File: config.mk
export PLATFORM = asap7
export DESIGN_NAME = fetch_unit
export DESIGN_NICKNAME = d
export VERILOG_FILES = /design/src/rtl/fetch_unit.sv
export SDC_FILE = /design/constraint.sdc
export NUM_CORES = 1
export LEC_CHECK = 0
export ABC_AREA = 0
export BUFFER_PORTS_ARGS = -buffer_cell BUFx4_ASAP7_75t_R
export CORE_MARGIN = 1.5
export CORE_UTILIZATION = 40
export CORNER = TC
export DETAILED_ROUTE_END_ITERATION = 7
export PLACE_DENSITY = 0.75
export SYNTH_ARGS = -nofsm -noshare
export SYNTH_HDL_FRONTEND = slang
export SYNTH_SLANG_ARGS = --single-unit
File: constraint.sdc
# times in ps, capacitances in fF
create_clock -name clk -period 570 [get_ports clk]
set_input_delay 114 -clock clk [delete_from_list [all_inputs] [get_ports clk]]
set_output_delay 114 -clock clk [all_outputs]
set_load 2 [all_outputs]
File: src/rtl/fetch_unit.sv
// Instruction-fetch stage of the multi-cycle MIPS core.
// Holds the PC and fetches one word at a time from instruction memory over a
// req/ack handshake. It presents the latched instruction to decode until the
// datapath retires it, and then computes the next PC from the control-decoder
// outputs, the ALU zero flag, the immediate and rs (for jr).
module fetch_unit #(
  parameter logic [31:0] RESET_PC = 32'h0000_0000,
  parameter int          CNT_W    = 32
) (
  input  logic             clk,
  input  logic             rst_n,
  output logic             imem_req_o,
  output logic [31:0]      imem_addr_o,
  input  logic             imem_ack_i,
  input  logic [31:0]      imem_rdata_i,
  output logic [31:0]      instr_o,
  output logic [31:0]      pc_o,
  output logic [31:0]      pc_plus4_o,
  output logic             instr_valid_o,
  input  logic             retire_i,
  input  logic             Branch_i,
  input  logic             BranchNe_i,
  input  logic             Jump_i,
  input  logic             Jr_i,
  input  logic             zero_i,
  input  logic [31:0]      imm_ext_i,
  input  logic [31:0]      rs_data_i,
  output logic             fetch_err_o,
  output logic [CNT_W-1:0] retired_cnt_o
);

  typedef enum logic [1:0] {
    S_FETCH = 2'd0,
    S_WAIT  = 2'd1,
    S_HOLD  = 2'd2,
    S_HALT  = 2'd3
  } state_e;

  state_e           state_q, state_d;
  logic [31:0]      pc_q, pc_d;
  logic [31:0]      pc_plus4_q, pc_plus4_d;
  logic [31:0]      instr_q, instr_d;
  logic             valid_q, valid_d;
  logic             req_q, req_d;
  logic             err_q, err_d;
  logic [CNT_W-1:0] cnt_q, cnt_d;

  logic [31:0]      next_pc;
  logic             taken;
  logic             jr_misaligned;

  // Next-PC selection: Jr > Jump > taken branch > sequential. Branch inputs are
  // only looked at when neither Jr nor Jump is set, so X on them cannot reach pc.
  always_comb begin
    next_pc = pc_plus4_q;
    taken   = 1'b0;
    if (Jr_i) begin
      next_pc = rs_data_i;
    end else if (Jump_i) begin
      next_pc = {pc_plus4_q[31:28], instr_q[25:0], 2'b00};
    end else begin
      taken = (Branch_i & zero_i) | (BranchNe_i & ~zero_i);
      if (taken) begin
        next_pc = pc_plus4_q + (imm_ext_i << 2);
      end else begin
        next_pc = pc_plus4_q;
      end
    end
  end

  assign jr_misaligned = Jr_i & (rs_data_i[1:0] != 2'b00);

  // FSM next-state and registered-output next values; everything holds by default.
  always_comb begin
    state_d    = state_q;
    pc_d       = pc_q;
    pc_plus4_d = pc_plus4_q;
    instr_d    = instr_q;
    valid_d    = valid_q;
    req_d      = req_q;
    err_d      = err_q;
    cnt_d      = cnt_q;
    case (state_q)
      S_FETCH: begin
        // Request becomes visible in WAIT, one cycle after entering FETCH.
        req_d   = 1'b1;
        state_d = S_WAIT;
      end
      S_WAIT: begin
        if (imem_ack_i) begin
          instr_d = imem_rdata_i;
          req_d   = 1'b0;
          valid_d = 1'b1;
          state_d = S_HOLD;
        end else begin
          req_d   = 1'b1;
        end
      end
      S_HOLD: begin
        if (retire_i) begin
          valid_d = 1'b0;
          cnt_d   = cnt_q + {{(CNT_W-1){1'b0}}, 1'b1};
          if (jr_misaligned) begin
            // Bad jr target: keep pc for debug and stop fetching for good.
            err_d   = 1'b1;
            state_d = S_HALT;
          end else begin
            pc_d       = next_pc;
            pc_plus4_d = next_pc + 32'd4;
            state_d    = S_FETCH;
          end
        end else begin
          valid_d = 1'b1;
        end
      end
      S_HALT: begin
        req_d   = 1'b0;
        valid_d = 1'b0;
      end
      default: begin
        req_d   = 1'b0;
        valid_d = 1'b0;
        state_d = S_HALT;
      end
    endcase
  end

  // State and output registers; reset abandons any in-flight request.
  always_ff @(posedge clk or negedge rst_n) begin
    if (!rst_n) begin
      state_q    <= S_FETCH;
      pc_q       <= RESET_PC;
      pc_plus4_q <= RESET_PC + 32'd4;
      instr_q    <= 32'd0;
      valid_q    <= 1'b0;
      req_q      <= 1'b0;
      err_q      <= 1'b0;
      cnt_q      <= {CNT_W{1'b0}};
    end else begin
      state_q    <= state_d;
      pc_q       <= pc_d;
      pc_plus4_q <= pc_plus4_d;
      instr_q    <= instr_d;
      valid_q    <= valid_d;
      req_q      <= req_d;
      err_q      <= err_d;
      cnt_q      <= cnt_d;
    end
  end

  assign imem_req_o    = req_q;
  assign imem_addr_o   = pc_q;
  assign instr_o       = instr_q;
  assign pc_o          = pc_q;
  assign pc_plus4_o    = pc_plus4_q;
  assign instr_valid_o = valid_q;
  assign fetch_err_o   = err_q;
  assign retired_cnt_o = cnt_q;

endmodule
File: asap7_excerpts/config.mk
# From asap7/config.mk (excerpt)
# A value set with ?= is a default, which the design's own settings replace.
export DONT_USE_CELLS          = *x1p*_ASAP7* *xp*_ASAP7*
export DONT_USE_CELLS          += SDF* ICG*
export IO_PLACER_H             ?= M4
export IO_PLACER_V             ?= M5
export MIN_ROUTING_LAYER       ?= M2
export MIN_CLK_ROUTING_LAYER   ?= M4
export MAX_ROUTING_LAYER       ?= M7
File: asap7_excerpts/tech.lef
# From asap7/lef/asap7_tech_1x_201209.lef (excerpt)
LAYER M2
  TYPE ROUTING ;
  DIRECTION HORIZONTAL ;
  WIDTH 0.018 ;
  PITCH 0.045 0.036 ;
END M2
LAYER M3
  TYPE ROUTING ;
  DIRECTION VERTICAL ;
  PITCH 0.036 ;
  WIDTH 0.018 ;
END M3
LAYER M4
  TYPE ROUTING ;
  DIRECTION HORIZONTAL ;
  PITCH 0.048 ;
  WIDTH 0.024 ;
END M4
LAYER M5
  TYPE ROUTING ;
  DIRECTION VERTICAL ;
  PITCH 0.048 ;
  WIDTH 0.024 ;
END M5
LAYER M6
  TYPE ROUTING ;
  DIRECTION HORIZONTAL ;
  PITCH 0.064 ;
  WIDTH 0.032 ;
END M6
LAYER M7
  TYPE ROUTING ;
  DIRECTION VERTICAL ;
  PITCH 0.064 ;
  WIDTH 0.032 ;
  TYPE ROUTING ;
  DIRECTION VERTICAL ;
END M7
# From asap7/lef/asap7sc7p5t_28_R_1x_220121a.lef (excerpt)
SITE asap7sc7p5t
  CLASS CORE ;
  SIZE 0.054 BY 0.270 ;
END asap7sc7p5t
File: asap7_excerpts/setRC.tcl
# From asap7/setRC.tcl (excerpt)
# kohm/um and fF/um, for estimates until the routed wires are extracted.
set_layer_rc -layer M2 -resistance 4.62311E-02 -capacitance 1.84542E-01
set_layer_rc -layer M3 -resistance 3.63251E-02 -capacitance 1.53955E-01
set_layer_rc -layer M4 -resistance 2.03083E-02 -capacitance 1.89434E-01
set_layer_rc -layer M5 -resistance 1.93005E-02 -capacitance 1.71593E-01
set_layer_rc -layer M6 -resistance 1.18619E-02 -capacitance 1.76146E-01
set_layer_rc -layer M7 -resistance 1.25311E-02 -capacitance 1.47030E-01
set_wire_rc -signal -resistance 3.23151E-02 -capacitance 1.73323E-01
set_wire_rc -clock -resistance 5.13971E-02 -capacitance 1.44549E-01
File: asap7_excerpts/cells.lib
/* Parts of the Liberty data used for synthesis and timing (excerpt, values as in the source). It
   holds, for a selection of cell families, the type with the most total area after synthesis. It
   also covers part of the worst setup path after synthesis. Some of that path's arcs have their
   delay table, in full. Of an arc's conditions, only those that set its delay on the path are kept.
   Further tables are examples, with their first few index points only. Units and nominal
   conditions, the same in each file, are given once. Everything else is left out. */
/* asap7/lib/NLDM/asap7sc7p5t_AO_RVT_TT_nldm_211120.lib.gz */
library (asap7sc7p5t_AO_RVT_TT_nldm_211120) {
  delay_model : table_lookup;
  capacitive_load_unit (1,ff);
  leakage_power_unit : "1pW";
  time_unit : "1ps";
  voltage_unit : "1V";
  nom_temperature : 25;
  nom_voltage : 0.7;
  operating_conditions (PVT_0P7V_25C) {
    process : 1;
    temperature : 25;
    voltage : 0.7;
  }
  cell (AO21x1_ASAP7_75t_R) {
    area : 0.08748;
    leakage_power () {
      value : 121.333;
    }
    pin (Y) {
      direction : output;
      function : "(A1 * A2) + (B)";
    }
    pin (A1) {
      direction : input;
      capacitance : 0.556025;
    }
    pin (A2) {
      direction : input;
      capacitance : 0.57002;
    }
    pin (B) {
      direction : input;
      capacitance : 0.570737;
    }
  }
}
/* asap7/lib/NLDM/asap7sc7p5t_OA_RVT_TT_nldm_211120.lib.gz */
library (asap7sc7p5t_OA_RVT_TT_nldm_211120) {
  cell (OA21x2_ASAP7_75t_R) {
    area : 0.10206;
    leakage_power () {
      value : 177.822;
    }
    pin (Y) {
      direction : output;
      function : "(A1 * B) + (A2 * B)";
    }
    pin (A1) {
      direction : input;
      capacitance : 0.554684;
    }
    pin (A2) {
      direction : input;
      capacitance : 0.584891;
    }
    pin (B) {
      direction : input;
      capacitance : 0.572654;
    }
  }
}
/* asap7/lib/NLDM/asap7sc7p5t_SEQ_RVT_TT_nldm_220123.lib */
library (asap7sc7p5t_SEQ_RVT_TT_nldm_220123) {
  power_lut_template (passive_power_template_7x1) {
    variable_1 : input_transition_time;
  }
  cell (DFFASRHQNx1_ASAP7_75t_R) {
    area : 0.37908;
    leakage_power () {
      value : 288.555;
    }
    pin (QN) {
      direction : output;
      function : "IQN";
    }
    pin (CLK) {
      direction : input;
      capacitance : 0.462899;
      internal_power () {
        when : "(!D * !RESETN * !SETN * !QN)";
        rise_power (passive_power_template_7x1) {
          index_1 ("5, 10, 20");
          values ( \
            "0.267014, 0.264108, 0.259228" \
          );
        }
      }
    }
    pin (D) {
      direction : input;
      capacitance : 0.561679;
    }
    pin (RESETN) {
      direction : input;
      capacitance : 0.73979;
    }
    pin (SETN) {
      direction : input;
      capacitance : 1.07945;
    }
    ff (IQN,IQNN) {
      clear : "!SETN";
      clocked_on : "CLK";
      next_state : "!D";
      preset : "!RESETN";
    }
  }
}
/* asap7/lib/NLDM/asap7sc7p5t_SIMPLE_RVT_TT_nldm_211120.lib.gz */
library (asap7sc7p5t_SIMPLE_RVT_TT_nldm_211120) {
  lu_table_template (delay_template_7x7_x1) {
    variable_1 : input_net_transition;
    variable_2 : total_output_net_capacitance;
  }
  cell (AND2x2_ASAP7_75t_R) {
    area : 0.08748;
    leakage_power () {
      value : 149.786;
    }
    pin (Y) {
      direction : output;
      function : "(A * B)";
    }
    pin (A) {
      direction : input;
      capacitance : 0.483326;
    }
    pin (B) {
      direction : input;
      capacitance : 0.526322;
    }
  }
  cell (OR5x1_ASAP7_75t_R) {
    area : 0.11664;
    pin (Y) {
      direction : output;
      function : "(A) + (B) + (C) + (D) + (E)";
      timing () {
        related_pin : "D";
        timing_sense : positive_unate;
        timing_type : combinational;
        cell_fall (delay_template_7x7_x1) {
          index_1 ("5, 10, 20, 40, 80, 160, 320");
          index_2 ("0.72, 1.44, 2.88, 5.76, 11.52, 23.04, 46.08");
          values ( \
            "44.6908, 49.2115, 56.4954, 68.3549, 88.8618, 127.063, 201.907", \
            "45.8259, 50.3696, 57.6235, 69.4994, 90.048, 128.197, 203.048", \
            "47.8468, 52.3726, 59.6515, 71.5095, 92.0576, 130.219, 205.047", \
            "51.3961, 55.9351, 63.1926, 75.0521, 95.6129, 133.757, 208.621", \
            "56.8545, 61.5112, 68.937, 80.9289, 101.544, 139.736, 214.59", \
            "64.6444, 69.4907, 77.1637, 89.4684, 110.467, 149.096, 224.027", \
            "76.0607, 81.3462, 89.5397, 102.439, 123.923, 162.694, 238.036" \
          );
        }
      }
    }
    pin (A) {
      direction : input;
      capacitance : 0.516661;
    }
    pin (B) {
      direction : input;
      capacitance : 0.469667;
    }
    pin (C) {
      direction : input;
      capacitance : 0.468006;
    }
    pin (D) {
      direction : input;
      capacitance : 0.468636;
    }
    pin (E) {
      direction : input;
      capacitance : 0.505944;
    }
  }
  cell (XNOR2x1_ASAP7_75t_R) {
    area : 0.17496;
    pin (Y) {
      direction : output;
      function : "(A * B) + (!A * !B)";
      timing () {
        related_pin : "B";
        timing_sense : negative_unate;
        timing_type : combinational;
        when : "!A";
        cell_rise (delay_template_7x7_x1) {
          index_1 ("5, 10, 20, 40, 80, 160, 320");
          index_2 ("0.72, 1.44, 2.88, 5.76, 11.52, 23.04, 46.08");
          values ( \
            "10.1242, 13.0372, 18.7106, 29.9087, 52.2029, 96.7051, 185.629", \
            "11.5028, 14.4283, 20.1253, 31.3396, 53.6465, 98.1679, 187.09", \
            "13.9732, 17.0987, 22.7931, 34.0636, 56.2864, 100.843, 189.782", \
            "17.5456, 21.2578, 27.8276, 39.3566, 61.7714, 106.308, 195.071", \
            "22.6463, 27.2954, 35.4204, 49.0913, 72.5696, 117.026, 205.935", \
            "29.7782, 35.7739, 46.3517, 62.8965, 91.4017, 138.868, 228.032", \
            "40.2889, 48.3615, 61.8133, 83.3648, 118.986, 176.064, 270.828" \
          );
        }
      }
    }
    pin (A) {
      direction : input;
      capacitance : 1.51956;
    }
    pin (B) {
      direction : input;
      capacitance : 1.51635;
    }
  }
  cell (XNOR2x2_ASAP7_75t_R) {
    area : 0.16038;
    leakage_power () {
      value : 236.537;
    }
    pin (Y) {
      direction : output;
      function : "(A * B) + (!A * !B)";
    }
    pin (A) {
      direction : input;
      capacitance : 0.972655;
    }
    pin (B) {
      direction : input;
      capacitance : 0.940348;
    }
  }
}
Use of the excerpt's cells after synthesis --
Instances and area:
- DFFASRHQNx1 | number 131, area of all instances 49.659 µm²
- XNOR2x2 | number 68, area of all instances 10.906 µm²
- AO21x1 | number 121, area of all instances 10.585 µm²
- AND2x2 | number 107, area of all instances 9.360 µm²
- OA21x2 | number 72, area of all instances 7.348 µm²
- OR5x1 | number 12, area of all instances 1.400 µm²
- XNOR2x1 | number 1, area of all instances 0.175 µm²
- types not in the excerpt (33) | number 648, area of all instances 60.580 µm²
- total | number 1160, area of all instances 150.014 µm²

Slew, load and delay along the worst setup path after synthesis --
OpenSTA, ideal clock, no wires.
Launch: path type input -> register, arrival at the input port 114.0 ps
Arc by arc:
- NAND2x1 | arc B to Y, edges rise to fall, input transition 0.0 ps, output load 2.09 fF, cell delay 8.9 ps
- OR5x1 | arc D to Y, edges fall to fall, input transition 19.9 ps, output load 2.81 fF, cell delay 59.3 ps
- OR3x1 | arc C to Y, edges fall to fall, input transition 31.1 ps, output load 1.83 fF, cell delay 38.4 ps
- OR2x2 | arc B to Y, edges fall to fall, input transition 19.7 ps, output load 2.85 fF, cell delay 30.6 ps
- OR5x1 | arc E to Y, edges fall to fall, input transition 16.1 ps, output load 1.91 fF, cell delay 54.6 ps
- OR2x2 | arc B to Y, edges fall to fall, input transition 25.0 ps, output load 1.90 fF, cell delay 29.9 ps
- OR5x1 | arc E to Y, edges fall to fall, input transition 13.0 ps, output load 1.91 fF, cell delay 54.0 ps
- OR2x2 | arc B to Y, edges fall to fall, input transition 24.9 ps, output load 1.96 fF, cell delay 30.0 ps
- OR4x1 | arc D to Y, edges fall to fall, input transition 13.2 ps, output load 4.42 fF, cell delay 54.8 ps
- OR5x1 | arc E to Y, edges fall to fall, input transition 38.6 ps, output load 3.31 fF, cell delay 65.0 ps
- OR5x1 | arc E to Y, edges fall to fall, input transition 34.4 ps, output load 2.04 fF, cell delay 58.3 ps
- XNOR2x1 | arc B to Y, edges fall to rise, input transition 25.9 ps, output load 0.56 fF, cell delay 14.3 ps
End of the path: arrival time 612.2 ps, data required time 543.8 ps, setup slack -68.4 ps

==> metrics.md <==
| Metric | Value |
|---|---|
| Worst-path clk slew | 18 ps |
| CTS Buffer Depth | 2 |
| Startpoint types | register |
| Worst-Margin Slew | 252 ps |
| Mapped Area | 150 sq um |
| Commonest non-fill, non-tap cells in the layout | BUFx4, INVx1, DFFASRHQNx1, TIEHIx1, AO21x1 |
| Crit path time final | 559 ps |
| Worst-Skew Late Latency | 87 ps |
| # setup viols final | 0 |
| Final WL | 4290 um |
| Die Ht | 22.4 um |
| Cell taking the most area after synthesis | DFFASRHQNx1 |
| Core ar. | 371 sq um |
| RSZ-0062 raised after global routing | yes |
| WS Path Type | reg2reg |
| Post-DRT Antenna Nets | 0 |
| Commonest non-fill, non-tap cell in the layout | BUFx4 |
| Vias in the first global route | 11,700 |
| First-pass iteration count of the detailed router | 4 |
| Fmax | 1790 MHz |
| Top Ports | 268 |
| Pre-CTS WS | -34.9 ps |
| Ys async rst share | 1.00 |
| Worst setup margin | 10.9 ps |
| Most used DFF post-synth | DFFASRHQNx1 |
| Starting DRT DRC Count | 256 |
| HPWL Detailed | 3500 um |
| Cell Pwr Density | 10,100 mW/mm^2 |
| Port-buffer cells | 265 |
| Mapped Avg Cell Area | 0.129 sq um |
| Routed length on M4 | 534 um |
| R2R cell count | 15 |
| H-tree depth | 4 |
| Num rows | 71 |
| Final period util | 0.981 |
| Non-Filler Instances | 1,751 |
| Clock sink count | 131 |
| CTS root buf | BUFx4 |
| Grt M3 use | 0.207 |
| CP Max Fanout | 5 |
| Hold Vio Cnt, Final | 0 |
| GR Overflow Total | 0 |
| Post-synth top area share | 0.331 |
| Hold_buf cts | 0 |
| Pin count of the biggest net entering global routing | 77 |
| CP required | 634 ps |
| Sequential area share after synthesis | 0.331 |
| Clock Skew | 6.20 ps |
| Synth warn | 1 |
| Status | completed |
| VDD IR max | 2470 uV |
| Max-cap violations | 0 |
| Hold path cells | 1 |
| M2 wire length | 1510 um |
| GPL Wtd Cong | 0.603 |
| Vias per cell | 7.20 |
| WP data arrival | 624 ps |
| TritonCTS clock tree | built |
| Routed vias | 12,600 |
| Final core utilization | 0.529 |
| Synthesized flop and latch total | 131 |
| Total CTS buffers | 17 |
| M3 Wirelength | 2070 um |
| Area delta synth->final | 30.8% |
| Share of cells above drive strength 1 | 0.475 |
| Initial Utilization | 0.405 |
| Final setup TNS | 0 ps |
| Overall Global Routing Usage | 0.102 |
| Drt drc | 0 |
| M4 usage | 0.0424 |
| M2 Track Usage GR | 0.219 |
| Leakage | 162 nW |
| Die width | 22.4 um |
| Avg WL per Cell | 2.45 um |
| Die ar. | 500 sq um |
| GRT busiest layer | M2 |
| Final Net Count | 1,703 |
| Crit end category | register |
| Dominant cells by area after synthesis | DFFASRHQNx1, XNOR2x2, AO21x1 |
| Placed cell count | 1,716 |
| Final Slew Violations | 0 |
| Post-Syn Instances | 1,160 |
| First-pass GRT wire length | 6460 um |
| Netlist cell types | 40 |
| Rel. slew slack | 0.212 |
| Worst Hold Class | reg2reg |
| Total design power | 1.98 mW |
| Antenna Diode Count | 0 |
## synthesized netlist by cell type (all sizes together) (17+ instances only)
library cell and number:
NOR2 28, OR3 37, OR2 27, AO21 121, AND2 107, OAI21 24, AND3 29, OA211 36
OA21 72, XNOR2 69, DFFASRHQN 131, AO221 17, INV 166, BUF 77, AOI21 18, NAND2 51
## repair_timing
item                                    in CTS  in global routing
resized for setup                            1                  0
endpoints found under the setup margin       2                  9
pin swaps                                    0                 12
setup buffers                                0                  4
## where the power goes
part           internal (mW)  switching (mW)
combinational          0.652           0.582
clock                  0.173           0.120
sequential             0.389          0.0685
total                   1.21           0.771
## path summary, 6_finish.rpt
path	startpoint	endpoint	slack, ps
setup reg to reg	pc_plus4_o[2]$_DFFE_PN1P_	pc_plus4_o[20]$_DFFE_PN0P_	11
max in group asynchronous	rst_n	pc_plus4_o[20]$_DFFE_PN0P_	369
hold / removal	fetch_err_o$_DFFE_PN0P_	fetch_err_o$_DFFE_PN0P_	56
min in group asynchronous	rst_n	imem_addr_o[16]$_DFFE_PN0P_	56
setup / recovery	pc_plus4_o[2]$_DFFE_PN1P_	pc_plus4_o[20]$_DFFE_PN0P_	11
hold reg to reg	fetch_err_o$_DFFE_PN0P_	fetch_err_o$_DFFE_PN0P_	56
## cell families after synthesis
family	after synthesis	share of synthesized area
AOI/OAI and AO/OA	352	0.269
DFF	131	0.331
adders and majority gates	10	0.00923
and+or+nand+nor	338	0.214
xor gates and xnor gates	85	0.0910
other	1	0.000292
buffers and inverters	243	0.0858
## worst max-delay path, stage by stage, from the launching register on
cell         delay [ps]
DFFASRHQNx1          65
INVx1                20
AND2x4               23
FAx1                 25
BUFx3                27
MAJx2                28
OA211x2              36
NOR2x1               14
XNOR2x2              36
OA211x2              38
OR3x1                38
OR3x1                33
OR5x1                57
OR4x1                43
XOR2x2               35
AO21x1               18
## area by class of cell
class	count	area (sq um)
multi-input cells	785	88.0
flip-flops and latches	131	49.7
clock inverters	7	0.744
repair buffers	365	36.1
tie cells	131	5.73
fillers	1914	174
well taps	142	4.14
clock buffers	24	4.61
inverters	166	7.28
## layer usage
metal | up-vias | part of all wire
M6 | 0 | 0
M1 | 4672 | -
M3 | 828 | 0.48
M7 | - | 0
M5 | 0 | 0.041
M4 | 171 | 0.12
M2 | 6929 | 0.35
## through the flow
step                hold WS, ps  area [sq um]
floorplan                  53.6           156
global placement           56.0           191
detailed placement         57.1           191
CTS                        56.7           196
global route               54.8           196
finish                     56.2           196
## registers in the layout, summed over array words and instances, names as in the netlist
name / count
pc_plus4_o: 30
retired_cnt_o: 32
instr_valid_o: 1
state_q: 2
imem_req_o: 1
imem_addr_o: 32
instr_o: 32
fetch_err_o: 1
No activity file was read; power rests on OpenSTA's default activity.
